`src/rtl/rv32_pkg.sv`:
```
// Shared RV32 types: the datapath word, ALU operation select, and the
// per-requester ALU request bundle used by the shared-ALU arbiter.
package rv32_pkg;

    typedef logic [31:0] rv32_word;

    typedef enum logic [3:0] {
        ALU_ADD  = 4'd0,
        ALU_SUB  = 4'd1,
        ALU_AND  = 4'd2,
        ALU_OR   = 4'd3,
        ALU_XOR  = 4'd4,
        ALU_SLL  = 4'd5,
        ALU_SRL  = 4'd6,
        ALU_SRA  = 4'd7,
        ALU_SLT  = 4'd8,
        ALU_SLTU = 4'd9
    } alu_opsel_t;

    typedef struct packed {
        rv32_word   op1;
        rv32_word   op2;
        alu_opsel_t opsel;
    } alu_req_t;

    localparam int ALU_ARB_MAX_REQ = 8;

endpackage

```
`src/rtl/rv32_int_alu.sv`:
```
// Combinational RV32 integer ALU; all arithmetic wraps modulo 2^32 and
// shift amounts use the low five bits of op2.
module rv32_int_alu
    import rv32_pkg::*;
(
    input  rv32_word   op1,
    input  rv32_word   op2,
    input  alu_opsel_t opsel,
    output rv32_word   result
);

    always_comb begin
        result = '0;
        case (opsel)
            ALU_ADD:  result = op1 + op2;
            ALU_SUB:  result = op1 - op2;
            ALU_AND:  result = op1 & op2;
            ALU_OR:   result = op1 | op2;
            ALU_XOR:  result = op1 ^ op2;
            ALU_SLL:  result = op1 << op2[4:0];
            ALU_SRL:  result = op1 >> op2[4:0];
            ALU_SRA:  result = rv32_word'($signed(op1) >>> op2[4:0]);
            ALU_SLT:  result = {31'd0, $signed(op1) < $signed(op2)};
            ALU_SLTU: result = {31'd0, op1 < op2};
            default:  result = '0;
        endcase
    end

endmodule

```
`src/rtl/rv32_rr_arbiter.sv`:
```
// Combinational round-robin picker: grants the first set req bit at or after
// ptr (wrapping). The pointer itself is owned by the instantiating module.
module rv32_rr_arbiter #(
    parameter  int N  = 4,
    localparam int IW = $clog2(N)
) (
    input  logic [N-1:0]  req,
    input  logic [IW-1:0] ptr,
    input  logic          enable,
    output logic [N-1:0]  grant,
    output logic [IW-1:0] grant_idx
);

    int idx;

    always_comb begin
        grant     = '0;
        grant_idx = '0;
        idx       = 0;
        if (enable) begin
            // Scan from farthest to nearest so the candidate closest to ptr wins.
            for (int k = N - 1; k >= 0; k--) begin
                idx = (int'(ptr) + k) % N;
                if (req[idx]) begin
                    grant      = '0;
                    grant[idx] = 1'b1;
                    grant_idx  = IW'(idx);
                end
            end
        end
    end

endmodule

```
`src/rtl/rv32_alu_arbiter.sv`:
```
// Shares one rv32_int_alu between NUM_REQ requesters with round-robin grant
// and a single registered, id-tagged response. Optional: ALU_ARB_STATS_EN.
module rv32_alu_arbiter
    import rv32_pkg::*;
#(
    parameter  int NUM_REQ = 4,
    localparam int ID_W    = $clog2(NUM_REQ)
) (
    input  logic               clk,
    input  logic               reset,
    input  logic [NUM_REQ-1:0] req_valid,
    output logic [NUM_REQ-1:0] req_ready,
    input  logic [31:0]        req_op1   [NUM_REQ],
    input  logic [31:0]        req_op2   [NUM_REQ],
    input  alu_opsel_t         req_opsel [NUM_REQ],
    output logic               rsp_valid,
    input  logic               rsp_ready,
    output logic [ID_W-1:0]    rsp_id,
    output logic [31:0]        rsp_result
`ifdef ALU_ARB_STATS_EN
    ,
    output logic [31:0]        grant_count [NUM_REQ]
`endif
);

    logic              rsp_valid_reg;
    logic [ID_W-1:0]   rsp_id_reg;
    rv32_word          rsp_result_reg;
    logic [ID_W-1:0]   rr_ptr_reg;
    logic [ID_W-1:0]   rr_ptr_next;

    logic              can_accept;
    logic              accept;
    logic [NUM_REQ-1:0] grant;
    logic [ID_W-1:0]   grant_idx;
    alu_req_t          req_bus [NUM_REQ];
    alu_req_t          sel_req;
    rv32_word          alu_result;

    for (genvar gi = 0; gi < NUM_REQ; gi++) begin : g_req_bus
        assign req_bus[gi] = '{op1: req_op1[gi], op2: req_op2[gi], opsel: req_opsel[gi]};
    end

    // Accepting while the head drains keeps one op per cycle with no bubble.
    assign can_accept = !rsp_valid_reg || rsp_ready;

    rv32_rr_arbiter #(.N(NUM_REQ)) u_rr (
        .req       (req_valid),
        .ptr       (rr_ptr_reg),
        .enable    (can_accept && !reset),
        .grant     (grant),
        .grant_idx (grant_idx)
    );

    assign accept    = |grant;
    assign req_ready = grant;
    assign sel_req   = req_bus[grant_idx];

    rv32_int_alu u_alu (
        .op1    (sel_req.op1),
        .op2    (sel_req.op2),
        .opsel  (sel_req.opsel),
        .result (alu_result)
    );

    assign rr_ptr_next = (grant_idx == ID_W'(NUM_REQ - 1)) ? '0 : grant_idx + 1'b1;

    always_ff @(posedge clk) begin
        if (reset) begin
            rsp_valid_reg  <= 1'b0;
            rsp_id_reg     <= '0;
            rsp_result_reg <= '0;
            rr_ptr_reg     <= '0;
        end else if (accept) begin
            rsp_valid_reg  <= 1'b1;
            rsp_id_reg     <= grant_idx;
            rsp_result_reg <= alu_result;
            rr_ptr_reg     <= rr_ptr_next;
        end else if (rsp_ready) begin
            rsp_valid_reg  <= 1'b0;
        end
    end

    assign rsp_valid  = rsp_valid_reg;
    assign rsp_id     = rsp_id_reg;
    assign rsp_result = rsp_result_reg;

`ifdef ALU_ARB_STATS_EN
    for (genvar gi = 0; gi < NUM_REQ; gi++) begin : g_stats
        logic [31:0] count_reg;

        always_ff @(posedge clk) begin
            if (reset) begin
                count_reg <= '0;
            end else if (grant[gi]) begin
                count_reg <= count_reg + 32'd1;
            end
        end

        assign grant_count[gi] = count_reg;
    end
`endif

endmodule

```
`config.mk`:
```
export PLATFORM = ihp-sg13g2
export DESIGN_NAME = rv32_alu_arbiter
export DESIGN_NICKNAME = d
export VERILOG_FILES = /design/src/rtl/rv32_pkg.sv /design/src/rtl/rv32_int_alu.sv /design/src/rtl/rv32_rr_arbiter.sv /design/src/rtl/rv32_alu_arbiter.sv
export SDC_FILE = /design/constraint.sdc
export NUM_CORES = 1
export LEC_CHECK = 0
export ABC_AREA = 1
export BUFFER_PORTS_ARGS = -buffer_cell sg13g2_buf_4
export CAP_MARGIN = 30
export CORE_ASPECT_RATIO = 0.9
export CORE_MARGIN = 20
export CORE_UTILIZATION = 56
export CTS_CLUSTER_SIZE = 8
export DETAILED_ROUTE_END_ITERATION = 12
export GPL_TIMING_DRIVEN = 0
export PLACE_DENSITY = 0.81
export SYNTH_ARGS = -nofsm -noshare
export SYNTH_HDL_FRONTEND = slang
export SYNTH_SLANG_ARGS = --single-unit
```
`constraint.sdc`:
```
create_clock -name clk -period 6.85 [get_ports clk]
set_input_delay 0.3425 -clock clk [delete_from_list [all_inputs] [get_ports clk]]
set_output_delay 0.3425 -clock clk [all_outputs]
set_load 0.03 [all_outputs]
```
# Yosys cells after proc, flatten, opt, wreduce, memory -nomap -nowiden
# Index checks and enable logic that the tools add are counted.
dict set report word_totals {
  register_bits 37
  in_bits 279
  wordCells 91
}
dict set report op_classes {
  n_addsub 6
  magnitude_cmp 11
  eq_ne 10
  shifts 3
  mux 36
  bitwise_logic 7
  reduce_logical 14
}
# op count
set op_table {}
lappend op_table {{32-bit one-hot mux with 10 select lines} 1}
lappend op_table {{68-bit binary-select mux with 2-bit select} 1}
lappend op_table {{68-bit two-way mux} 2}
lappend op_table {{32-bit less-than comparator} 2}
lappend op_table {{32-bit adder} 1}
lappend op_table {{32-bit AND} 1}
lappend op_table {{32-bit OR} 1}
lappend op_table {{32-bit by 5-bit << shifter with 32-bit output} 1}
lappend op_table {{32-bit by 5-bit >> shifter with 32-bit output} 1}
lappend op_table {{32-bit by 5-bit >>> shifter with 32-bit output} 1}
lappend op_table {{32-bit subtractor} 1}
lappend op_table {{32-bit XOR} 1}
lappend op_table {{4-bit two-way mux} 5}
lappend op_table {{4-bit by 3-bit == test with 1-bit output, second input constant} 4}
lappend op_table {{1-bit two-way mux} 13}
lappend op_table {{3-bit by 4-bit less-than comparator with 1-bit output, second input constant} 3}
lappend op_table {{2-bit two-way mux} 6}
lappend op_table {{3-bit by 1-bit >= comparator with 1-bit output, second input constant} 3}
lappend op_table {{1-bit binary-select mux with 2-bit select} 4}
lappend op_table {{1-bit demux with 2-bit select} 4}
lappend op_table {{4-bit by 2-bit == test with 1-bit output, second input constant} 2}
lappend op_table {{4-bit == test, second input constant} 2}
lappend op_table {{2-bit OR reduction} 3}
lappend op_table {{1-bit logical AND} 5}
lappend op_table {{14 further kinds} 19}

# Logic depth before layout (Yosys ltp)
# Gate-level depths: netlist of run 1.
dict set report depth {
  word_depth 17
  depth_mapped 63
  ltp_nobuf 58
}

# Modules after synthesis
# A second synthesis of run 1 with hierarchy kept.
dict set report hier_totals {
  hier_cells 2088
  hier_area_um2 20346.5
}
# mod n_inst cells_each area_per_inst_um2 seq_area_each_um2
set by_module_without_submodules {}
lappend by_module_without_submodules {rv32_int_alu 1 1424 12548.9 0.0}
lappend by_module_without_submodules {rv32_alu_arbiter 1 593 7169.8 1812.6}
lappend by_module_without_submodules {rv32_rr_arbiter 1 71 627.8 0.0}

# Least setup slack after synthesis of run 1
# OpenSTA, ideal clock, no wires.
dict set report synth_path {
  path_kind {in2reg}
  start {input req_valid[2]}
  end {register rsp_result_reg[28], in the netlist rsp_result[28]}
  setup_time_ns 0.121
  arrival_ns 3.759
  setup_slack_ns 2.970
  stages 57
  n_path_buf 6
  cell_sequence {buf_4 > nand2_2 > nand2_2 > nand2_2 > nand3_1 > buf_4 > nand2_1 > nand2_1 > nor2_2 > buf_8 > nand2_2 > buf_16 > buf_8 > nand2_2 > nand3_1 > nand2_2 > nor2_2 > inv_1 > [... 21 more ...] > nand2_2 > a21oi_2 > nand2_2 > nand2_2 > nand2_2 > nand2_2 > nand2_1 > nand2_2 > nand2_2 > nand2_2 > and2_2 > buf_8 > nand2_1 > a21oi_2 > o21ai_1 > nand2_2 > nor2_2 > nor2_2}
}
dict set report synth_via {
  elab_chain_cells 14
  elab_cells_between_ends 45
}
# item line
set synth_rtl {}
lappend synth_rtl {{from (decl)} rv32_alu_arbiter.sv:11} ;# input logic [NUM_REQ-1:0] req_valid,
lappend synth_rtl {{1-bit binary-select mux with 2-bit select} rv32_rr_arbiter.sv:24} ;# if (req[idx]) begin
lappend synth_rtl {{1-bit two-way mux (implied by the code) (2 in a row)} rv32_rr_arbiter.sv:24}
lappend synth_rtl {{2-bit two-way mux (4 in a row)} rv32_rr_arbiter.sv:24}
lappend synth_rtl {{2-bit two-way mux} rv32_rr_arbiter.sv:20} ;# if (enable) begin
lappend synth_rtl {{2-bit inverter with 3-bit output (implied by the code)} rv32_alu_arbiter.sv:57} ;# assign sel_req = req_bus[grant_idx];
lappend synth_rtl {{68-bit binary-select mux with 2-bit select} rv32_alu_arbiter.sv:57}
lappend synth_rtl {{68-bit two-way mux (implied by the code) (2 in a row)} rv32_alu_arbiter.sv:57}
lappend synth_rtl {{32-bit subtractor (tied with other cells)} rv32_int_alu.sv:16} ;# ALU_SUB: result = op1 - op2;
lappend synth_rtl {{32-bit one-hot mux with 10 select lines} rv32_int_alu.sv:14} ;# case (opsel)
lappend synth_rtl {{to (signal assigned)} rv32_alu_arbiter.sv:77} ;# rsp_result_reg <= alu_result;
lappend synth_rtl {{to (decl)} rv32_alu_arbiter.sv:28} ;# rv32_word rsp_result_reg;
# Several ways; a longest one is shown, not always the timed one. The select of a mux whose other input is x is not followed.
# A chain may end at the register's enable or synchronous reset.

# Final worst setup path of run 1
dict set report layout_path {
  start {register rr_ptr_reg[0]}
  end {register rsp_result_reg[23], in the netlist rsp_result[23]}
}
dict set report layout_via {
  elab_chain_cells 15
  elab_cells_between_ends 74
}
# item line
set layout_rtl {}
lappend layout_rtl {{from (decl)} rv32_alu_arbiter.sv:29} ;# logic [ID_W-1:0] rr_ptr_reg;
lappend layout_rtl {{from (signal assigned)} rv32_alu_arbiter.sv:78} ;# rr_ptr_reg <= rr_ptr_next;
lappend layout_rtl {{2-bit adder} rv32_rr_arbiter.sv:23} ;# idx = (int'(ptr) + k) % N;
lappend layout_rtl {{1-bit binary-select mux with 2-bit select} rv32_rr_arbiter.sv:24}
lappend layout_rtl {{1-bit two-way mux (implied by the code) (2 in a row)} rv32_rr_arbiter.sv:24}
lappend layout_rtl {{2-bit two-way mux (4 in a row)} rv32_rr_arbiter.sv:24}
lappend layout_rtl {{2-bit two-way mux} rv32_rr_arbiter.sv:20}
lappend layout_rtl {{2-bit inverter with 3-bit output (implied by the code)} rv32_alu_arbiter.sv:57}
lappend layout_rtl {{68-bit binary-select mux with 2-bit select} rv32_alu_arbiter.sv:57}
lappend layout_rtl {{68-bit two-way mux (implied by the code) (2 in a row)} rv32_alu_arbiter.sv:57}
lappend layout_rtl {{32-bit subtractor (tied with other cells)} rv32_int_alu.sv:16}
lappend layout_rtl {{32-bit one-hot mux with 10 select lines} rv32_int_alu.sv:14}
# Several ways; a longest one is shown, not always the timed one. The select of a mux whose other input is x is not followed.

==> results.toml, run 1 <==
[die]
core_um2 = 34600
fp.dieW_um = 239
taps = 0
die_h_um = 219
dieArea_um2 = 52500
ioPinCount = 318
initial_core_util_pct = 58.0
num_rows = 46

[sta]
setup_ws_ps = 309
period_minus_slack_ps = 6540
slew_headroom_pct = 76.8
finalCritPeriodShare_pct = 95.5
hold_viol_final = 0
drv_fanout = 0
fmax_mhz = 153
tightest_slew_ps = 580
slew_viol_final = 0
clock_skew_ps = 5.85
rsz0062_at_grt = "false"
setup_viol = 0

[worst_setup_path]
critPathMostFrequentCell = "buf_8"
r2r_setup_slack_ps = 310
timing.critical_path.buf_inv = 44
rr_worst_depth = 60
crit_fanout = 8
worst_setup_path_end_kind = "flop"
crit_slowest_cell = "buf_1"
startpoint_type = "flop"
path_depth = 60
crit_type = "flop to flop"
crit_family = "buffers and inverters"
cp_data_required_time_ps = 6900
slowest_delay_ps = 230
crit_arrival_ps = 6590

[detailed_routing]
ant_nets = 0
dr_total_vias = 17000
via_per_inst = 6.62
routed_wl_um = 79400
initialDrtViolationCount = 1719
dr.pass1.iters = 5
avgRoutedWirePerCell_um = 30.9
drc = 0

[worst_hold_path]
hold_class = "flop to flop"
min_path_cells = 2

[clock_tree]
clkSlewWorstSetupHoldPaths_ps = 30
cts.path.max_buffers = 2
root_buffer = "buf_8"
cts_made_buffers = 9
cts_tree = "built"
cts_max_level = 3
cts_sinks = 37
cts_hold_buf = 0
worstSkewPairLatency_ps = 180

[placed_design]
pre_cts_slack_ps = -1860
port_buffers = 314
place_hpwl_um = 68400
place_congestion = 0.769

[global_route]
grt_pass1_wl_um = 116000
antenna_found_initial = 0
gr-total-overflow = 0
grtUsageTotal_pct = 19.3
grt_pass1_vias = 16000
grt_max_degree = 9

[final_layout]
syn_to_final_growth_pct = 30.7
finalNetCount = 2845
diodes = 0
largest_reg_flops = 32
drive_above_1_share_pct = 23.0

[outcome]
run_status = "complete, no violations"

[logic_synthesis]
yosysMostFrequentCell = "nand2_1"
synth_top_area_share_pct = 15.0
yosysTopAreaCell = "nand2_1"
syn_area_um2 = 20000
yosys-top-cells-count = "415 x nand2_1, 301 x a21oi_1, 255 x o21ai_1"
syn_area_per_cell_um2 = 9.64
yosys-top-cells-area = "nand2_1 15%, a21oi_1 14%, o21ai_1 12%"
ys_warn_count = 1
synth-seq-cells = 37
yosysUniqueCellTypes = 38
synthFlopType = "dfrbpq_1"
synthCells = 2078
yosysSeqAreaShare_pct = 9.05

[run]
drv_cap = 0
-- what timing repair did --
action / 4_1_cts / 5_1_grt
setup endpoints to repair: 32 / 32
gates resized for setup: 29 / 22
setup buffers: 4 / 1
pin swaps: 3 / 5
-- metal layers --
metal / part of all wire [%] / wire length (µm) / vias to the layer above / GRT usage (%)
Metal1: - / - / 7869 / -
Metal2: 40 / 31500 / 7439 / 42.7
Metal3: 44 / 34900 / 1457 / 31.3
Metal4: 13 / 10100 / 233 / 2.72
Metal5: 3.5 / 2810 / - / 1.66
-- logic make-up (layout without fill, tap and decap cells) --
group,after synthesis,after routing,synth area share (%)
buf+inv,372,825,16.5
xor+xnor,5,5,0.362
simple gates,985,985,41.0
compound gates,675,675,32.8
other cells,1,37,0.0362
mux,3,3,0.272
flops,37,37,9.05
-- final cells by class --
class	count	area [µm²]
plain buffers	142	1910
flip-flops and latches	37	1810
clock inverters	3	16.3
multi-input cells	1668	14900
clock buffers	9	212
tie cells	37	269
inverters	230	1410
repair buffers	441	5600
fillers	1822	8380
-- stage by stage --
stage | hold WS, ps | cells | area [µm²] | utilization, % | setup TNS (ps)
after detailed placement | 303 | 2550 | 25700 | 74.5 | -48700
after global placement | 288 | 2428 | 24800 | 71.9 | 0
final | 308 | 2567 | 26200 | 75.7 | 0
after floorplan | 369 | 2114 | 20300 | - | 0
after CTS | 310 | 2566 | 26100 | 75.4 | 0
after global routing | 310 | 2567 | 26200 | 75.7 | 0
-- cell usage in the layout, fill, tap and decap left out, types with 6 or more instances in the layout --
cell type  instances
buf_4            337
inv_1            207
nand4_1           16
nor2_1           179
buf_16            10
a22oi_1           33
a21oi_2           23
nand2_2          101
nor2b_1           19
nand3_1          126
nor2_2            23
nand2b_1          39
tiehi             37
a21oi_1          298
inv_2             16
nand3b_1           7
buf_2             32
a21o_1            44
a221oi_1          22
o21ai_1          255
and2_1            21
nor4_1             7
buf_1            180
inv_4              6
dfrbpq_1          37
nand2_1          415
buf_8             33
nor3_1            19
-- worst paths after layout --
| kind | startpoint | end |
|---|---|---|
| worst min register to register | rsp_id[1]$_SDFFE_PP0P_ | rsp_id[1]$_SDFFE_PP0P_ |
| worst max-delay path | rr_ptr_reg[0]$_SDFFE_PP0P_ | rsp_result[23]$_SDFFE_PP0P_ |
| worst min-delay path | rsp_id[1]$_SDFFE_PP0P_ | rsp_id[1]$_SDFFE_PP0P_ |
| worst max register to register | rr_ptr_reg[0]$_SDFFE_PP0P_ | rsp_result[23]$_SDFFE_PP0P_ |
-- worst reg2reg max path, delay by kind of cell (launching register included) --
| kind | cells | stage delay, ps |
|---|---|---|
| AOI/OAI and AO/OA | 7 | 890 |
| DFF | 1 | 210 |
| buffers and inverters | 44 | 4570 |
| and+or+nand+nor | 9 | 730 |
Power of run 1 is not shown: default switching activity piles up to over one toggle a cycle in this logic, so the estimate is an artifact.
==> run 2: changes to the inputs <==
--- a/config.mk
+++ b/config.mk
@@ -10,11 +10,10 @@
 export CAP_MARGIN = 30
 export CORE_ASPECT_RATIO = 0.9
 export CORE_MARGIN = 20
-export CORE_UTILIZATION = 56
+export CORE_UTILIZATION = 32
 export CTS_CLUSTER_SIZE = 8
 export DETAILED_ROUTE_END_ITERATION = 12
 export GPL_TIMING_DRIVEN = 0
-export PLACE_DENSITY = 0.81
 export SYNTH_ARGS = -nofsm -noshare
 export SYNTH_HDL_FRONTEND = slang
 export SYNTH_SLANG_ARGS = --single-unit
==> results.toml, run 2 (synthesized netlist as in run 1, its figures left out) <==
[outcome]
run_status = "complete, no violations"

[worst_setup_path]
r2r_end = "rsp_result[9]$_SDFFE_PP0P_"
slowest_delay_ps = 270
startpoint_type = "flop"
crit_slowest_cell = "nand4_1"
cp-startpoint = "rr_ptr_reg[0]$_SDFFE_PP0P_"
reg2reg_from = "rr_ptr_reg[0]$_SDFFE_PP0P_"
r2r_setup_slack_ps = 310
rr_worst_depth = 60
crit_fanout = 8
worst_setup_path_end_kind = "flop"
crit_family = "buffers and inverters"
timing.critical_path.buf_inv = 45
crit_arrival_ps = 6600
crit_type = "flop to flop"
cp_data_required_time_ps = 6910
critPathMostFrequentCell = "buf_4"

[die]
initial_core_util_pct = 32.4
dieArea_um2 = 84200
ioPinCount = 318
num_rows = 62
taps = 0
fp.dieW_um = 304
die_h_um = 277
core_um2 = 61800

[sta]
setup_tns_ps = 0
slew_viol_final = 0
clock_skew_ps = 2.79
setup_viol = 0
period_minus_slack_ps = 6540
drv_fanout = 0
rsz0062_at_grt = "false"
hold_viol_final = 0
tightest_slew_ps = 664
setup_ws_ps = 309
fmax_mhz = 153
finalCritPeriodShare_pct = 95.5
slew_headroom_pct = 73.5

[placed_design]
port_buffers = 314
place_hpwl_um = 72200
pre_cts_slack_ps = -2190
place_congestion = 0.684

[detailed_routing]
avgRoutedWirePerCell_um = 32.5
drt-metal2-wl_um = 35000
via_per_inst = 6.34
routed_wl_um = 83400
dr.pass1.iters = 5
highest_layer = "Metal5"
drc = 0
dr_total_vias = 16300
initialDrtViolationCount = 1333
wl_metal4_um = 8510
ant_nets = 0
wl_metal3_um = 37800

[final_layout]
final_common_cell = "nand2_1"
final_cell_mix = "415 x nand2_1, 341 x buf_4, 298 x a21oi_1, 255 x o21ai_1, 208 x inv_1"
syn_to_final_growth_pct = 31.0
finalNetCount = 2847
diodes = 0
drive_above_1_share_pct = 23.1
largest_reg_flops = 32

[global_route]
grtUsageTotal_pct = 12.5
gr-total-overflow = 0
antenna_found_initial = 0
grt_pass1_wl_um = 119000
grt_max_degree = 9
grt_pass1_vias = 16000

[clock_tree]
cts_max_level = 3
clkSlewWorstSetupHoldPaths_ps = 30
cts_made_buffers = 9
cts_sinks = 37
cts.path.max_buffers = 2
worstSkewPairLatency_ps = 180
cts_tree = "built"
root_buffer = "buf_8"

[run]
drv_cap = 0

[worst_hold_path]
min-delay-start = "rsp_id[1]$_SDFFE_PP0P_"
min_path_cells = 2
hold_class = "flop to flop"
hold_end = "rsp_id[1]$_SDFFE_PP0P_"
[run 2: stage by stage]
step                      area, µm²  hold WS (ps)  util, %  cells
after floorplan               20300           369        -   2114
after detailed placement      25700           296     41.7   2550
after global placement        24800           290     40.2   2428
after global routing          26200           308     42.5   2569
after CTS                     26100           304     42.3   2566
final                         26200           298     42.5   2569
[run 2: worst max path at each step]
stage                             endpoint  slack, ps  cells after the start
2_1_floorplan  rsp_result[28]$_SDFFE_PP0P_       2970                     57
3_3_place_gp    rsp_result[0]$_SDFFE_PP0P_       1870                     30
3_5_place_dp   rsp_result[16]$_SDFFE_PP0P_      -2190                     60
4_1_cts         rsp_result[8]$_SDFFE_PP0P_         10                     60
5_1_grt        rsp_result[18]$_SDFFE_PP0P_         20                     67
6_report        rsp_result[9]$_SDFFE_PP0P_        310                     60
[run 2: final cells by class]
cell class                      count  area (µm²)
Fill cell                        4184       35500
Multi-Input combinational cell   1668       15000
Timing Repair Buffer              443        5650
Buffer                            142        1900
Sequential cell                    37        1810
Inverter                          230        1420
Tie cell                           37         269
Clock buffer                        9         212
Clock inverter                      3        16.3
[run 2: tightest hold or removal path, stage by stage (launching register included)]
cell and delay, ps:
dfrbpq_1 180, nand2_1 40, a21oi_1 50
[run 2: routing by layer]
| metal | GRT usage (%) | up-vias |
|---|---|---|
| Metal2 | 26.7 | 7253 |
| Metal3 | 21.1 | 1011 |
| Metal4 | 2.14 | 164 |
| Metal1 | - | 7855 |
| Metal5 | 0.737 | - |
[run 2: repair_timing]
item | in CTS | in global routing
setup endpoints to repair | 32 | 32
setup buffers | 4 | 3
hold buffers | 0 | 0
pin swaps | 6 | 9
gates cloned | 0 | 0
resized for setup | 41 | 20
Power of run 2 is left out for the same reason.
==> run 3: changes to the inputs <==
--- a/config.mk
+++ b/config.mk
@@ -5,7 +5,6 @@
 export SDC_FILE = /design/constraint.sdc
 export NUM_CORES = 1
 export LEC_CHECK = 0
-export ABC_AREA = 1
 export BUFFER_PORTS_ARGS = -buffer_cell sg13g2_buf_4
 export CAP_MARGIN = 30
 export CORE_ASPECT_RATIO = 0.9
==> results.toml, run 3 <==
[detailed_routing]
ant_nets = 0
drc = 0
routed_wl_um = 87000
dr.pass1.iters = 5
via_per_inst = 6.92
initialDrtViolationCount = 1477
dr_total_vias = 16100
avgRoutedWirePerCell_um = 37.4

[clock_tree]
worstSkewPairLatency_ps = 180
cts_tree = "built"
root_buffer = "buf_8"
cts.path.max_buffers = 2
cts_made_buffers = 9
clkSlewWorstSetupHoldPaths_ps = 30
cts_sinks = 37
cts_max_level = 3

[global_route]
grtUsagemetal4_pct = 2.22
grt_use_metal3_pct = 21.2
grt_pass1_wl_um = 124000
grt_pass1_vias = 16000
antenna_found_initial = 0
grt-busiest-layer = "Metal2"
grt_max_degree = 9
grtUsageTotal_pct = 12.5
gr-total-overflow = 0
grt_use_metal2_pct = 26.5

[logic_synthesis]
synth-seq-cells = 37
ys_warn_count = 1
syn_area_per_cell_um2 = 11.5
yosys-top-cells-area = "mux4_1 14%, a21oi_1 9.6%, o21ai_1 9.5%"
synth_top_area_share_pct = 14.5
synthCells = 1835
yosysSeqAreaShare_pct = 8.61
synthFlopType = "dfrbpq_1"
syn_area_um2 = 21100
yosysTopAreaCell = "mux4_1"
yosysUniqueCellTypes = 41
yosysMostFrequentCell = "nor2_1"
yosys-top-cells-count = "260 x nor2_1, 224 x a21oi_1, 221 x o21ai_1"

[die]
num_rows = 63
initial_core_util_pct = 32.7
die_h_um = 283
core_um2 = 64400
fp.dieW_um = 310
taps = 0
dieArea_um2 = 88000
ioPinCount = 318

[sta]
rsz0062_at_grt = "false"
slew_headroom_pct = 82.0
period_minus_slack_ps = 6390
fmax_mhz = 156
slew_viol_final = 0
hold_viol_final = 0
finalCritPeriodShare_pct = 93.3
fin_hold_ws_ps = 276
tightest_slew_ps = 451
setup_viol = 0
drv_fanout = 0
setup_tns_ps = 0
clock_skew_ps = 6.24
setup_ws_ps = 459

[placed_design]
place_hpwl_um = 76800
place_congestion = 0.703
pre_cts_slack_ps = -315
port_buffers = 313
dpl_cell_area_um2 = 26800
dp.cells = 2316

[worst_setup_path]
crit_type = "primary input to flop"
timing.critical_path.buf_inv = 23
cp_data_required_time_ps = 6900
crit_arrival_ps = 6440
crit_fanout = 8
crit_family = "buffers and inverters"
slowest_delay_ps = 320
crit_slowest_cell = "buf_1"
worst_setup_path_end_kind = "flop"
startpoint_type = "primary input"

[power_and_ir_drop]
p_seq_share_pct = 16.1
p_int_mw = 1.11
clock_power_share_pct = 7.4
comb_power_share_pct = 76.5
switching_share_pct = 50.0
peakVddDrop_mv = 2.46
p_leak_nw = 2480
p_total_mw = 2.22
p_sw_mw = 1.11
power_density_nw_per_um2 = 81.9

[final_layout]
seq_area_um2 = 1810
final_cell_mix = "326 x buf_4, 276 x buf_1, 260 x nor2_1, 224 x a21oi_1, 221 x o21ai_1"
largest_reg_flops = 32
drive_above_1_share_pct = 18.2
syn_to_final_growth_pct = 28.5
final_cell_area_um2 = 27100
instances_no_fill = 2328
finalNetCount = 2606
diodes = 0
multi_input_area_um2 = 16500
final_util_pct = 42.1
final_common_cell = "buf_4"
fillerInstances = 4177

[outcome]
run_status = "complete, no violations"

[run]
drv_cap = 0

[worst_hold_path]
hold_class = "primary input to flop"
-- run 3: worst paths after layout --
check	from	to	slack, ps	cells past startpoint
min reg2reg	rsp_id[0]$_SDFFE_PP0P_	rsp_id[0]$_SDFFE_PP0P_	310	2
max	reset	rsp_result[18]$_SDFFE_PP0P_	460	33
max reg2reg	rr_ptr_reg[1]$_SDFFE_PP0P_	rsp_result[18]$_SDFFE_PP0P_	560	34
min	reset	rsp_id[0]$_SDFFE_PP0P_	280	2
-- run 3: what timing repair did --
| action | CTS | global route |
|---|---|---|
| endpoints found under the hold margin | 0 | 0 |
| resized for setup | 1 | 2 |
| gates cloned | 0 | 0 |
| hold buffers | 0 | 0 |
| setup endpoints to repair | 3 | 7 |
| setup buffers | 0 | 0 |
-- run 3: cells by family after synthesis --
group | Yosys count | share of synthesized area (%)
AOI/OAI and AO/OA | 576 | 27.4
xor gates and xnor gates | 56 | 3.86
buffers and inverters | 317 | 13.2
DFF | 37 | 8.61
muxes | 129 | 18.7
other | 1 | 0.0345
and+or+nand+nor | 719 | 28.2
-- run 3: worst reg2reg max path: cells and delay by family (launching register included) --
family,cells,stage delay [ps]
compound gates,6,760
buf+inv,23,4470
mux,1,180
flops,1,200
simple gates,4,550
-- run 3: metal layers --
metal	wire, µm	vias up	part of all wire, %
Metal5	2090	-	2.4
Metal4	9540	123	11
Metal3	40400	1104	46
Metal2	35000	7375	40
Metal1	-	7504	-
-- run 3: cell type report --
| cell class | instances | share of cell area, % |
|---|---|---|
| plain buffers | 226 | 8.33 |
| clock buffers | 9 | 0.784 |
| clock inverters | 3 | 0.0603 |
| inverters | 91 | 1.92 |
| multi-input cells | 1480 | 60.9 |
| flip-flops and latches | 37 | 6.70 |
| tie cells | 37 | 0.992 |
| repair buffers | 445 | 20.3 |
-- run 3: power by group through the flow --
stage	combinational [mW]	sequential [mW]	clock, mW
global route	1.79	0.360	0.176
floorplan	0.996	0.389	0
finish	1.70	0.357	0.163
global placement	1.56	0.359	0
CTS	1.65	0.358	0.166
detailed placement	1.64	0.360	0
Note: power is estimated with default switching activity, not from simulation.
